$ cat src/rtl/anc_sample_sched.sv
// Per-sample scheduler: captures {e,x,a,u}, launches the ANC core, emits one output sample per input set.
// Latency: capture->out_valid is 2+k cycles (core done in RUN cycle k), 1 cycle in bypass, 2+TIMEOUT on watchdog.
// Backpressure: in_ready is high only in WAIT_IN; a new set is refused until the previous sample has been emitted.
module anc_sample_sched #(
    parameter int TIMEOUT = 1000,
    parameter int LAT_W   = 10
) (
    input  logic                    clk,
    input  logic                    rst_n,
    input  logic                    init_done,
    input  logic                    bypass_mode_sel,
    input  logic                    in_valid,
    output logic                    in_ready,
    input  logic signed [15:0]      e_in,
    input  logic signed [15:0]      x_in,
    input  logic signed [15:0]      a_in,
    input  logic signed [15:0]      u_in,
    output logic signed [15:0]      core_e,
    output logic signed [15:0]      core_x,
    output logic signed [15:0]      core_a,
    output logic signed [15:0]      core_u,
    output logic                    core_start,
    input  logic                    core_done,
    input  logic signed [15:0]      core_out,
    output logic signed [15:0]      out_sample,
    output logic                    out_valid,
    output logic [LAT_W-1:0]        max_lat,
    output logic [7:0]              timeout_cnt
);

    typedef enum logic [2:0] {IDLE, WAIT_IN, START, RUN, EMIT} state_t;

    localparam logic [LAT_W-1:0] TO_L = LAT_W'(TIMEOUT);

    state_t           state, state_nxt;
    logic [LAT_W-1:0] timer;
    logic [LAT_W-1:0] lat_now;
    logic             cap, run_done, run_tmo;

    // lat_now is the RUN-cycle index of the current cycle (1 in the first RUN cycle)
    assign lat_now = timer + 1'b1;

    always_comb begin
        state_nxt  = state;
        in_ready   = 1'b0;
        core_start = 1'b0;
        out_valid  = 1'b0;
        cap        = 1'b0;
        run_done   = 1'b0;
        run_tmo    = 1'b0;
        case (state)
            IDLE: begin
                if (init_done) state_nxt = WAIT_IN;
            end
            WAIT_IN: begin
                in_ready = 1'b1;
                if (in_valid) begin
                    cap       = 1'b1;
                    state_nxt = bypass_mode_sel ? EMIT : START;
                end
            end
            START: begin
                core_start = 1'b1;
                state_nxt  = RUN;
            end
            RUN: begin
                if (core_done) begin
                    run_done  = 1'b1;
                    state_nxt = EMIT;
                end else if (lat_now == TO_L) begin
                    run_tmo   = 1'b1;
                    state_nxt = EMIT;
                end
            end
            EMIT: begin
                out_valid = 1'b1;
                state_nxt = WAIT_IN;
            end
            default: state_nxt = IDLE;
        endcase
        // Losing init_done kills the in-flight sample with no side effects
        if (!init_done) begin
            state_nxt  = IDLE;
            in_ready   = 1'b0;
            core_start = 1'b0;
            out_valid  = 1'b0;
            cap        = 1'b0;
            run_done   = 1'b0;
            run_tmo    = 1'b0;
        end
    end

    always_ff @(posedge clk or negedge rst_n) begin
        if (!rst_n) begin
            state       <= IDLE;
            timer       <= '0;
            core_e      <= '0;
            core_x      <= '0;
            core_a      <= '0;
            core_u      <= '0;
            out_sample  <= '0;
            max_lat     <= '0;
            timeout_cnt <= '0;
        end else begin
            state <= state_nxt;
            if (cap) begin
                core_e <= e_in;
                core_x <= x_in;
                core_a <= a_in;
                core_u <= u_in;
                if (bypass_mode_sel) out_sample <= a_in;
            end
            if (core_start)        timer <= '0;
            else if (state == RUN) timer <= lat_now;
            if (run_done) begin
                out_sample <= core_out;
                if (lat_now > max_lat) max_lat <= lat_now;
            end
            if (run_tmo) begin
                out_sample <= '0;
                if (timeout_cnt != 8'hFF) timeout_cnt <= timeout_cnt + 8'd1;
            end
        end
    end

endmodule

$ cat config.mk
export PLATFORM = asap7
export DESIGN_NAME = anc_sample_sched
export DESIGN_NICKNAME = d
export VERILOG_FILES = /design/src/rtl/anc_sample_sched.sv
export SDC_FILE = /design/constraint.sdc
export NUM_CORES = 1
export LEC_CHECK = 0
export BUFFER_PORTS_ARGS = -buffer_cell BUFx2_ASAP7_75t_R
export CORE_ASPECT_RATIO = 1.5
export CORE_MARGIN = 0.5
export CORE_UTILIZATION = 35
export CORNER = TC
export DETAILED_ROUTE_END_ITERATION = 16
export PLACE_DENSITY_LB_ADDON = 0.2
export SETUP_SLACK_MARGIN = 20.0
export SLEW_MARGIN = 20
export SYNTH_ARGS = -nofsm -noshare
export SYNTH_HDL_FRONTEND = slang
export SYNTH_SLANG_ARGS = --single-unit
$ cat constraint.sdc
# times in ps, capacitances in fF
create_clock -name clk -period 450 [get_ports clk]
set_clock_uncertainty 5 [all_clocks]
set_input_delay 90 -clock clk [delete_from_list [all_inputs] [get_ports clk]]
set_output_delay 90 -clock clk [all_outputs]
set_load 5 [all_outputs]
# Word level (Yosys, flattened, before mapping)
# Cells that the tools add are included.
# word_totals
ff_bits	111
latchBits	0
ram_bits	0
mem_bits_ro	0
output_inout_bits	101
memories	0
# classes
n_addsub	2
n_mul	0
div_mod_pow	0
magnitude_cmp	1
n_eq_ne	8
shift	0
mux	28
n_bitwise	0
n_reduce_logical	9
# ops
cell	n
two-way mux 16 bit	4
two-way mux 10 bit	2
two-way mux 1 bit	16
two-way mux 3 bit	5
one-hot mux 3 bit (4 select lines)	1
adder 10 x 1 -> 10 bit (second input constant)	1
equality test 10 bit (second input constant)	1
> comparator 10 bit	1
adder 8 x 1 -> 8 bit (second input constant)	1
!= test 8 bit (second input constant)	1
AND reduction 2 bit	4
equality test 3 x 2 -> 1 bit (second input constant)	2
nonzero test 3 bit	2
!= test 4 bit (second input constant)	1
equality test 3 x 1 -> 1 bit (second input constant)	1
equality test 3 bit (second input constant)	1
logical NOT 3 bit	1
!= test 3 bit (second input constant)	1
nonzero test 2 bit	1
OR reduction 2 bit	1

# Depth between registers and ports, before layout
# Gate-level depths: netlist of run 1.
# logic_depth
depth_word	8
mapped_depth	11

# Worst setup path after synthesis of run 1
# OpenSTA, ideal clock, no wires.
# synth_path
path_kind	register to register
from	register timer[1]
to	register max_lat[7]
arrival_time_ps	391.3
t_required_ps	417.2
slack_ps	25.9
path_stages_with_launch	12
path_buffers	3
cell_sequence	DFFASRHQNx1 > BUFx4f > OR4x2 > BUFx3 > NOR3x1 > XNOR2x2 > AND2x2 > OA22x2 > OA211x2 > BUFx6f > OR4x1 > OAI21x1
# synth_via
elab_chain_len	3
# synth_rtl
element	line	source
from (decl)	36	logic [LAT_W-1:0] timer;
from (signal assigned)	114	else if (state == RUN) timer <= lat_now;
adder 10 x 1 -> 10 bit (*)	41	assign lat_now = timer + 1'b1;
> comparator 10 bit	117	if (lat_now > max_lat) max_lat <= lat_now;
AND reduction 2 bit (no source line)	--	
to (signal assigned)	117	
to (decl)	27	output logic [LAT_W-1:0] max_lat,
# Every way passes the cells marked *; elsewhere a longest branch is shown, timed or not.
# A chain may end at the register's enable or synchronous reset.

# Worst setup path in the final report of run 1
# layout_path
from	register timer[2]
to	register max_lat[4]
# The elaborated chain is that of the path after synthesis.

==> results of run 1 <==
through the flow:
step	instances	power (mW)	cell area (µm²)	setup WS [ps]	hold slack, ps
after global routing	1061	1.09	110	19.3	23.1
after detailed placement	1034	0.889	107	18.1	51.4
after CTS	1051	1.06	109	16.1	26.2
final	1061	1.05	110	24.1	26.8
after global placement	1034	0.888	107	21.5	51.6
after floorplan	727	0.763	90.1	25.9	49.8
where the power goes:
part	internal [mW]	leakage, nW	total, mW	switching [mW]
Sequential	0.352	19.1	0.404	0.0521
Clock	0.0680	2.44	0.168	0.100
Combinational	0.205	56.1	0.476	0.270
Total	0.625	77.6	1.05	0.423
final cells by class:
cell class	count	area [µm²]
Clock buffer	12	1.50
Clock inverter	4	0.627
Fill cell	1366	130
Inverter	115	5.03
Multi-Input combinational cell	356	35.5
Sequential cell	111	42.1
Tap cell	140	4.08
Tie cell	111	4.86
Timing Repair Buffer	212	16.2
sequential cells by signal, summed over array words and instances (netlist names):
signal,cells
core_a,16
core_e,16
core_u,16
core_x,16
out_sample,16
max_lat,10
timer,10
timeout_cnt,8
state,3
cells by family (layout without fill, tap and decap cells):
kind of cell | count (synthesis) | in the layout
AO/OA/AOI/OAI | 160 | 160
XOR/XNOR | 15 | 15
buffers and inverters | 150 | 343
flip-flops | 111 | 111
other | 1 | 111
AND/OR/NAND/NOR | 180 | 181
synth_stat cells:
| cell | count | area, µm² |
|---|---|---|
| AO32x1 | 1 | 0.117 |
| BUFx3 | 3 | 0.262 |
| TIEHIx1 | 1 | 0.0437 |
| AOI211x1 | 3 | 0.525 |
| AOI21x1 | 3 | 0.350 |
| AND4x1 | 7 | 0.714 |
| AO31x2 | 1 | 0.233 |
| OR3x1 | 19 | 1.66 |
| AO22x1 | 3 | 0.394 |
| DFFASRHQNx1 | 111 | 42.1 |
| OR4x2 | 1 | 0.117 |
| AO21x1 | 93 | 8.14 |
| BUFx4f | 1 | 0.117 |
| OR5x1 | 5 | 0.583 |
| XNOR2x2 | 9 | 1.44 |
| NAND2x1 | 10 | 0.875 |
| XOR2x2 | 3 | 0.481 |
| AOI22x1 | 2 | 0.292 |
| NOR2x1 | 71 | 6.21 |
| NOR3x1 | 2 | 0.321 |
| OR2x2 | 25 | 2.19 |
| OR4x1 | 5 | 0.510 |
| NOR2x2 | 1 | 0.146 |
| INVx1 | 115 | 5.03 |
| OA22x2 | 2 | 0.292 |
| OA211x2 | 23 | 2.68 |
| XNOR2x1 | 3 | 0.525 |
| OA31x2 | 1 | 0.219 |
| AND2x2 | 10 | 0.875 |
| OAI22x1 | 3 | 0.437 |
| AND3x1 | 24 | 2.10 |
| OA21x2 | 11 | 1.12 |
| BUFx6f | 2 | 0.292 |
| OAI21x1 | 12 | 1.40 |
| AOI221x1 | 1 | 0.204 |
| AO222x2 | 1 | 0.175 |
| BUFx2 | 29 | 2.11 |
repair_timing:
action | 4_1_cts | 5_1_grt
cloned | 0 | 1
gates resized for setup | 0 | 7
setup buffers | 1 | 9
pin swaps | 0 | 6
setup endpoints to repair | 5 | 11
cells in the final DEF (no fill, tap or decap), types with 2 or more instances in the layout:
master / netlist / layout
AND2x2: 10 / 10
AND3x1: 24 / 24
AND4x1: 7 / 7
AO21x1: 93 / 93
AO22x1: 3 / 3
AOI211x1: 3 / 3
AOI21x1: 3 / 3
AOI22x1: 2 / 2
BUFx10: 0 / 3
BUFx2: 29 / 185
BUFx3: 3 / 21
BUFx4: 0 / 9
BUFx4f: 1 / 2
BUFx6f: 2 / 3
DFFASRHQNx1: 111 / 111
INVx1: 115 / 115
INVx4: 0 / 2
NAND2x1: 10 / 10
NOR2x1: 71 / 71
NOR2x2: 1 / 2
NOR3x1: 2 / 2
OA211x2: 23 / 23
OA21x2: 11 / 11
OA22x2: 2 / 2
OAI21x1: 12 / 12
OAI22x1: 3 / 3
OR2x2: 25 / 25
OR3x1: 19 / 18
OR4x1: 5 / 5
OR5x1: 5 / 4
TIEHIx1: 1 / 111
XNOR2x1: 3 / 3
XNOR2x2: 9 / 9
XOR2x2: 3 / 3
worst register-to-register path, delay by kind of cell, from the launching register on:
family	cells	stage delay, ps
flops	1	77
simple gates	6	239
compound gates	2	57
buf+inv	1	28
layer usage:
| layer | vias up | track usage, % | part of all wire [%] |
|---|---|---|---|
| M1 | 2480 | - | - |
| M2 | 3444 | 18.7 | 36 |
| M3 | 378 | 17.8 | 51 |
| M4 | 102 | 2.58 | 8.0 |
| M5 | 0 | 3.54 | 5.0 |
| M6 | 0 | 0 | 0 |
| M7 | - | 0 | 0 |
worst max path at each step:
stage,from,to,slack [ps],depth (start not counted)
after global routing,timer[2],max_lat[4],19,9
after global placement,timer[2],max_lat[8],22,8
final,timer[2],max_lat[4],24,9
after detailed placement,timer[2],max_lat[8],18,8
after CTS,timer[2],max_lat[8],16,8
after floorplan,timer[1],max_lat[7],26,11
==> results.md, run 1 <==
- Leak: 77.6 nW
- RSZ-0062 raised after global routing: no
- Port Buffers: 186
- Final hold viol count: 0
- First-pass GRT wire length: 3070 µm
- Synth Area per Inst: 0.138 µm²
- Critical-path top delay cell: DFFASRHQNx1
- Fraction of layout cells with a size suffix above 1: 34.6%
- Worst R2R Start: timer[2]
- #FFs+latches synth: 111
- CP Cell Sequence: OR5x2, AND3x1, OR3x1, OR3x1, OR5x1, OA211x2, BUFx4f, OR3x1, OAI21x1
- Detailed-placement wirelength estimate: 1500 µm
- Worst path required time: 494 ps
- Hold crit path type: input pin to async pin
- CTS tree: done
- WP buf/inv: 1
- # diodes: 0
- Critical path fanouts, max: 7
- Die area: 276 µm²
- Drt drc: 0
- Sequential share of the synthesized area: 49.4%
- DRT iter0 DRCs: 133
- Initial Util: 35.6%
- DRT Pass-1 Iters: 4
- CP dominant cell by count: OR3x1
- Clock insertion delay at the later pin of the skew report: 69 ps
- Fin. max-slew vios: 0
- GRT Util Overall: 8.71%
- Max cap viols: 0
- Vias per Instance: 6.04
- Layout area overhead: 28.9%
- Hold buffer count at cts: 0
- Data arrival, critical path: 470 ps
- Crit-path max cell delay: 77 ps
- Compound-Gate Fraction of Synth Area: 19.4%
- Adder-cell share of the synthesized area: 0%
- Final GP Congestion: 0.550
- Fmax: 2350 MHz
- Nets: 1002
- Cells after Synth: 617
- Worst Tran Pin Value: 201 ps
- M3 routed WL: 990 µm
- Mapped cell area: 85.3 µm²
- H-tree depth: 3
- Num CTS Buffers: 9
- Total negative slack: 0 ps
- DR WL M4: 155 µm
- Clk sinks: 111
- R2R setup slack: 24 ps
- Pin count of the biggest net entering global routing: 79
- Synth cell types: 37
- Clk buf depth: 2
- Worst slew margin: 37.2%
- Outcome: completed
- Die width: 13.7 µm
- Crit. End Element: flop
- Post-synthesis simple-gate area fraction: 19.1%
- Synth Warn #: 1
- Clock root buffer master: BUFx4
- Core Area: 240 µm²
- R2r endpoint: max_lat[4]
- GRT Residual Overflow: 0
- Vias in the first global route: 5990
- Final wirelength: 1950 µm
- Pwr dens: 9540 nW/µm²
- VDD IR max: 2.18 mV
- Post-layout minimum cycle time: 426 ps
- Post-DRT Antenna Nets: 0
- Site Rows: 70
- Fin crit share: 94.6%
- CTS clk-pin slew, worst paths: 33 ps
- Layout Utilization: 45.8%
- Boundary Pins: 187
- XOR/XNOR Fraction of Synth Area: 2.87%
- Routed WL per cell: 1.84 µm
- Die Ht: 20.1 µm
- CP startpoint kind: flop
- R2r worst-path depth: 9
- Final setup viols: 0
- Crit path kind: flop to flop
- Largest family of logic cells by synthesized area: compound AO/OA/AOI/OAI gates
- CP delay by family, top: simple AND/OR/NAND/NOR gates
- DRT M2 WL: 704 µm
- Via count: 6404
No activity file was read; power rests on OpenSTA's default activity.
==> run 2, diff against run 1 <==
--- a/config.mk
+++ b/config.mk
@@ -5,6 +5,7 @@
 export SDC_FILE = /design/constraint.sdc
 export NUM_CORES = 1
 export LEC_CHECK = 0
+export ABC_AREA = 1
 export BUFFER_PORTS_ARGS = -buffer_cell BUFx2_ASAP7_75t_R
 export CORE_ASPECT_RATIO = 1.5
 export CORE_MARGIN = 0.5
==> run 2 against run 1 <==
Against the previous run:
- synthesized cell count up 4.1%
- power is 48% higher
- combinational power grew 78%
- register-to-register slack gained 15 ps
- sequential power increased by 33%
- critical path type unchanged
==> results.md, run 2 <==
- WHS: 28.7 ps
- Vias in the first global route: 5980
- DRT M2 WL: 637 µm
- Clock root buffer master: BUFx4
- WP buf/inv: 1
- Initial Util: 35.6%
- Critical path fanouts, max: 12
- Fin. max-slew vios: 0
- Vias per Instance: 5.72
- Die area: 285 µm²
- Sequential share of the synthesized area: 47.8%
- Die Ht: 20.4 µm
- M4 usage: 2.88%
- CP dominant cell by count: NAND2x2
- Clock insertion delay at the later pin of the skew report: 70 ps
- CP delay by family, top: simple AND/OR/NAND/NOR gates
- Final setup viols: 0
- Data arrival, critical path: 459 ps
- Critical-path top delay cell: DFFASRHQNx1
- Commonest cells after routing, fill and taps aside: BUFx2 (185), INVx1 (138), DFFASRHQNx1 (111), TIEHIx1 (111), NOR2x1 (101)
- RSZ-0062 raised after global routing: no
- Post-layout minimum cycle time: 411 ps
- Boundary Pins: 187
- CP startpoint kind: flop
- CTS clk-pin slew, worst paths: 34 ps
- Crit path kind: flop to flop
- Top-area cell type share of the netlist area: 47.8%
- FILL cells: 1395
- Internal: 0.836 mW
- CTS tree: done
- Synth Warn #: 1
- Via count: 6198
- Nets: 1023
- Final hold viol count: 0
- Worst slew margin: 36.6%
- Leak: 74.8 nW
- Clk buf depth: 2
- GRT Residual Overflow: 0
- DRT iter0 DRCs: 98
- Synth top area cells: DFFASRHQNx1 (48%), NOR2x1 (10%), AO21x1 (7.8%)
- Final wirelength: 1860 µm
- Fmax: 2430 MHz
- Pin count of the biggest net entering global routing: 101
- Switching share of power: 46.0%
- Cells after Synth: 642
- Comb pwr share: 54.6%
- Die width: 14.0 µm
- Routing usage on M3: 17.6%
- Port Buffers: 186
- DRT Pass-1 Iters: 3
- #FFs+latches synth: 111
- Pwr dens: 13800 nW/µm²
- Core Area: 247 µm²
- GRT Util Overall: 8.20%
- Most common cell after layout, fill and taps aside: BUFx2
- Most frequent cell after synthesis: INVx1
- Synth cell types: 33
- Hold crit path type: input pin to flop
- Synth Area per Inst: 0.137 µm²
- Final GP Congestion: 0.542
- Top_reg_cell synth: DFFASRHQNx1
- H-tree depth: 3
- GRT busiest layer: M3
- # diodes: 0
- Placement Setup Slack: 39.8 ps
- Post-DRT Antenna Nets: 0
- CP Cell Sequence: NOR2x2, NAND2x2, NOR2x2, NAND2x2, NAND2x2, INVx1, AND4x2, NAND2x2, NOR2x2, NAND2x1, XOR2x2
- Max cap viols: 0
- Layout area overhead: 27.1%
- Crit. End Element: flop
- Total negative slack: 0 ps
- Mapped cell area: 88.0 µm²
- M3 routed WL: 971 µm
- Ys async rst share: 100%
- Fin crit share: 91.3%
- Num CTS Buffers: 9
- Routed WL per cell: 1.72 µm
- Hold buffer count at cts: 0
- Outcome: completed
- Worst Tran Pin Value: 203 ps
- Fraction of layout cells with a size suffix above 1: 30.9%
- Detailed-placement wirelength estimate: 1480 µm
- Drt drc: 0
- Site Rows: 71
- Commonest cells in the netlist: INVx1 (138), DFFASRHQNx1 (111), NOR2x1 (101)
- Crit-path max cell delay: 81 ps
- Register share of total power: 34.6%
- Setup ws final: 39.0 ps
- Area leader, netlist: DFFASRHQNx1
- DR WL M4: 128 µm
- M2 GRT Util: 15.7%
- Worst path required time: 498 ps
- Clock network power share: 10.8%
- VDD IR max: 2.60 mV
- Clk sinks: 111
- Switching Power: 0.713 mW
- First-pass GRT wire length: 2920 µm
run 2: cells by family after synthesis:
group | share of synthesized area (%)
XOR/XNOR | 2.55
other | 0.0497
AND/OR/NAND/NOR | 21.6
AO/OA/AOI/OAI | 18.3
adder cells (fa/ha/maj) | 0.149
buffers and inverters | 9.59
flip-flops | 47.8
run 2: worst paths after layout:
kind,to,cells after the start,slack [ps],startpoint
setup / recovery,timeout_cnt[3],11,39,timer[1]
hold / removal,core_x[10],2,29,x_in[10]
setup reg to reg,timeout_cnt[3],11,39,timer[1]
hold reg to reg,timeout_cnt[1],1,60,timeout_cnt[1]
max in group asynchronous,core_x[2],2,298,rst_n
min in group asynchronous,core_a[15],1,42,rst_n
run 2: power groups by stage:
stage               clock, mW  sequential (mW)  combinational (mW)
floorplan                   0            0.535               0.666
global placement            0            0.546               0.847
detailed placement          0            0.547               0.849
CTS                     0.172            0.538               0.851
global route            0.179            0.545               0.885
finish                  0.167            0.537               0.846
run 2: area by class of cell:
| cell class | count | area, µm² | area share [%] |
|---|---|---|---|
| flip-flops and latches | 111 | 42.1 | 37.6 |
| multi-input cells | 363 | 37.5 | 33.5 |
| repair buffers | 199 | 15.1 | 13.5 |
| inverters | 142 | 6.27 | 5.60 |
| tie cells | 111 | 4.86 | 4.34 |
| well taps | 142 | 4.14 | 3.70 |
| clock buffers | 11 | 1.30 | 1.16 |
| clock inverters | 5 | 0.744 | 0.664 |
run 2: repair_timing:
action	4_1_cts	5_1_grt
setup endpoints to repair	0	1
setup buffers	0	3
gates resized for setup	0	0
run 2: stage by stage:
step / total power, mW / cells / cell area, µm² / utilization, %
after floorplan: 1.20 / 752 / 92.9 / -
after global placement: 1.39 / 1065 / 110 / 44.3
after detailed placement: 1.40 / 1065 / 110 / 44.3
after CTS: 1.56 / 1081 / 112 / 45.1
after global routing: 1.61 / 1084 / 112 / 45.2
final: 1.55 / 1084 / 112 / 45.2
run 2: routing by layer:
layer	share of wire, %	up-vias
M1	-	2474
M2	34	3308
M3	52	286
M4	6.9	130
M5	6.9	0
M6	0	0
M7	0	-
==> run 3, diff against run 2 <==
--- a/config.mk
+++ b/config.mk
@@ -6,8 +6,9 @@
 export NUM_CORES = 1
 export LEC_CHECK = 0
 export ABC_AREA = 1
+export ABC_CLOCK_PERIOD_IN_PS = 340
 export BUFFER_PORTS_ARGS = -buffer_cell BUFx2_ASAP7_75t_R
-export CORE_ASPECT_RATIO = 1.5
+export CORE_ASPECT_RATIO = 1.25
 export CORE_MARGIN = 0.5
 export CORE_UTILIZATION = 35
 export CORNER = TC
==> constraint.sdc (replaced) <==
# times in ps, capacitances in fF
create_clock -name clk -period 340 [get_ports clk]
set_clock_uncertainty 5 [all_clocks]
set_input_delay 68 -clock clk [delete_from_list [all_inputs] [get_ports clk]]
set_output_delay 68 -clock clk [all_outputs]
set_load 5 [all_outputs]
==> run 3 against run 2 <==
Against the previous run:
- the run now ends with setup timing unresolved
- power is 38% higher
- final cell count up 4.7%
- count of clock-buffer cells in the layout did not move
- critical endpoint is now max_lat[1]
- largest cell class unchanged
- highest routed layer unchanged
==> results.md, run 3 (same netlist as run 2, synthesis figures left out) <==
- Outcome: finished, violations left
- Failing checks: setup timing
- M3 routed WL: 894 µm
- Worst hold start: x_in[15]
- Crit-path max cell delay: 81 ps
- WHS Endpoint: core_x[15]
- Comb pwr share: 57.2%
- Port Buffers: 186
- Clock network power share: 9.8%
- Num CTS Buffers: 9
- Commonest cells after routing, fill and taps aside: BUFx2 (183), INVx1 (134), DFFASRHQNx1 (111), TIEHIx1 (111), NOR2x1 (99)
- Final wirelength: 1890 µm
- Vias in the first global route: 6108
- Final GP Congestion: 0.542
- H-tree depth: 3
- CP startpoint kind: flop
- Post-DRT Antenna Nets: 0
- Setup ws final: -35.3 ps
- VDD IR max: 3.80 mV
- Final hold viol count: 0
- Worst path required time: 386 ps
- Fin area: 119 µm²
- Switching Power: 0.963 mW
- Drt drc: 0
- Worst R2R Start: timer[3]
- Final non-filler cell total: 1135
- Pin count of the biggest net entering global routing: 74
- R2R setup slack: -35 ps
- Boundary Pins: 187
- Die area: 284 µm²
- WP buf/inv: 3
- Top sig layer: M5
- Fin crit share: 110%
- Internal: 1.18 mW
- GRT Residual Overflow: 0
- FF+latch area: 42.1 µm²
- GRT Util Overall: 8.15%
- Clock root buffer master: BUFx4
- WHS: 7.97 ps
- Crit. End Element: flop
- Clk buf depth: 2
- DRT M2 WL: 724 µm
- Vias per Instance: 5.72
- RSZ-0062 raised after global routing: yes
- DR WL M4: 169 µm
- Worst Tran Pin Value: 129 ps
- Core Area: 247 µm²
- CTS clk-pin slew, worst paths: 33 ps
- Hold crit path type: input pin to flop
- CP dominant cell by count: BUFx6f
- Die Ht: 18.7 µm
- Post-Place Cell Area: 114 µm²
- DRT Pass-1 Iters: 4
- Clk sinks: 111
- Critical-path top delay cell: DFFASRHQNx1
- Die width: 15.2 µm
- Clock insertion delay at the later pin of the skew report: 69 ps
- R2r worst-path depth: 13
- Site Rows: 65
- FILL cells: 1360
- Post-layout minimum cycle time: 375 ps
- Layout area overhead: 35.7%
- Worst slew margin: 59.7%
- Initial Util: 35.6%
- Fin. max-slew vios: 0
- CTS tree: done
- Switching share of power: 44.9%
- Area of the multi-input gates: 38.4 µm²
- Detailed-placement wirelength estimate: 1450 µm
- DRT iter0 DRCs: 174
- Data arrival, critical path: 421 ps
- Register share of total power: 33.0%
- Nets: 1086
- Critical path fanouts, max: 5
- Leak: 92.2 nW
- Pwr dens: 17900 nW/µm²
- Final setup viols: 34
- DP Cell Count: 1097
- Via count: 6489
- Crit path kind: flop to flop
- Routed WL per cell: 1.67 µm
- Fraction of layout cells with a size suffix above 1: 36.4%
- Fmax: 2660 MHz
- CP delay by family, top: simple AND/OR/NAND/NOR gates
- Most common cell after layout, fill and taps aside: BUFx2
- R2r endpoint: max_lat[1]
- Hold Path Stages: 2
- Total power: 2.14 mW
- # diodes: 0
- First-pass GRT wire length: 2920 µm
- Max cap viols: 0
- CP Cell Sequence: BUFx6f, NOR2x2, BUFx6f, NAND2x2, XOR2x2, XOR2x2, OR2x2, OAI21x1, AOI21x1, BUFx6f, NAND2x2, AOI21x1, NOR2x1
## run 3: cell count changes in the layout (fill, tap and decap cells not counted), sizes merged
cell / before / now
BUF: 210 / 272
NAND2: 34 / 35
## run 3: timing repair
item / CTS / global route
cloned: 1 / 1
setup buffers: 15 / 4
gates resized for setup: 23 / 13
pin swaps: 17 / 26
endpoints found under the setup margin: 39 / 40
hold buffers: 1 / 0
hold endpoints to repair: 28 / 0
## run 3: per-layer routing
layer	track usage, %	vias to the layer above
M4	2.05	111
M3	15.9	320
M1	-	2599
M7	0	-
M2	18.7	3459
M5	3.44	0
M6	0	0
## run 3: final cells by class
cell class | count | share of cell area [%]
clock buffer | 11 | 1.06
timing repair buffer | 261 | 18.4
tie | 111 | 4.06
sequential | 111 | 35.2
inverter | 142 | 5.32
clock inverter | 5 | 0.574
tap | 130 | 3.17
multi-input combinational | 364 | 32.2
## run 3: worst max path at each step
stage                     startpoint         end  slack (ps)  depth (start not counted)
after global routing        timer[3]  max_lat[1]         -44                         13
after floorplan             timer[1]  max_lat[0]         -29                         13
after global placement      timer[3]  max_lat[9]         -34                         13
after CTS                   timer[3]  max_lat[9]         -35                         11
final                       timer[3]  max_lat[1]         -35                         13
after detailed placement    timer[3]  max_lat[9]         -36                         13
## run 3: power by group through the flow
stage / registers [mW] / logic [mW] / clock network, mW
4_1_cts: 0.706 / 1.23 / 0.216
3_5_place_dp: 0.719 / 1.18 / 0
5_1_grt: 0.717 / 1.28 / 0.226
6_report: 0.707 / 1.23 / 0.210
2_1_floorplan: 0.708 / 0.881 / 0
3_3_place_gp: 0.716 / 1.18 / 0
## run 3: metrics by stage
step | utilization, % | TNS [ps] | setup slack, ps
3_5_place_dp | 45.9 | -648 | -36.0
6_report | 48.3 | -619 | -35.3
4_1_cts | 47.9 | -618 | -34.8
5_1_grt | 48.3 | -1028 | -44.3
2_1_floorplan | - | -377 | -28.5
3_3_place_gp | 45.9 | -594 | -33.6
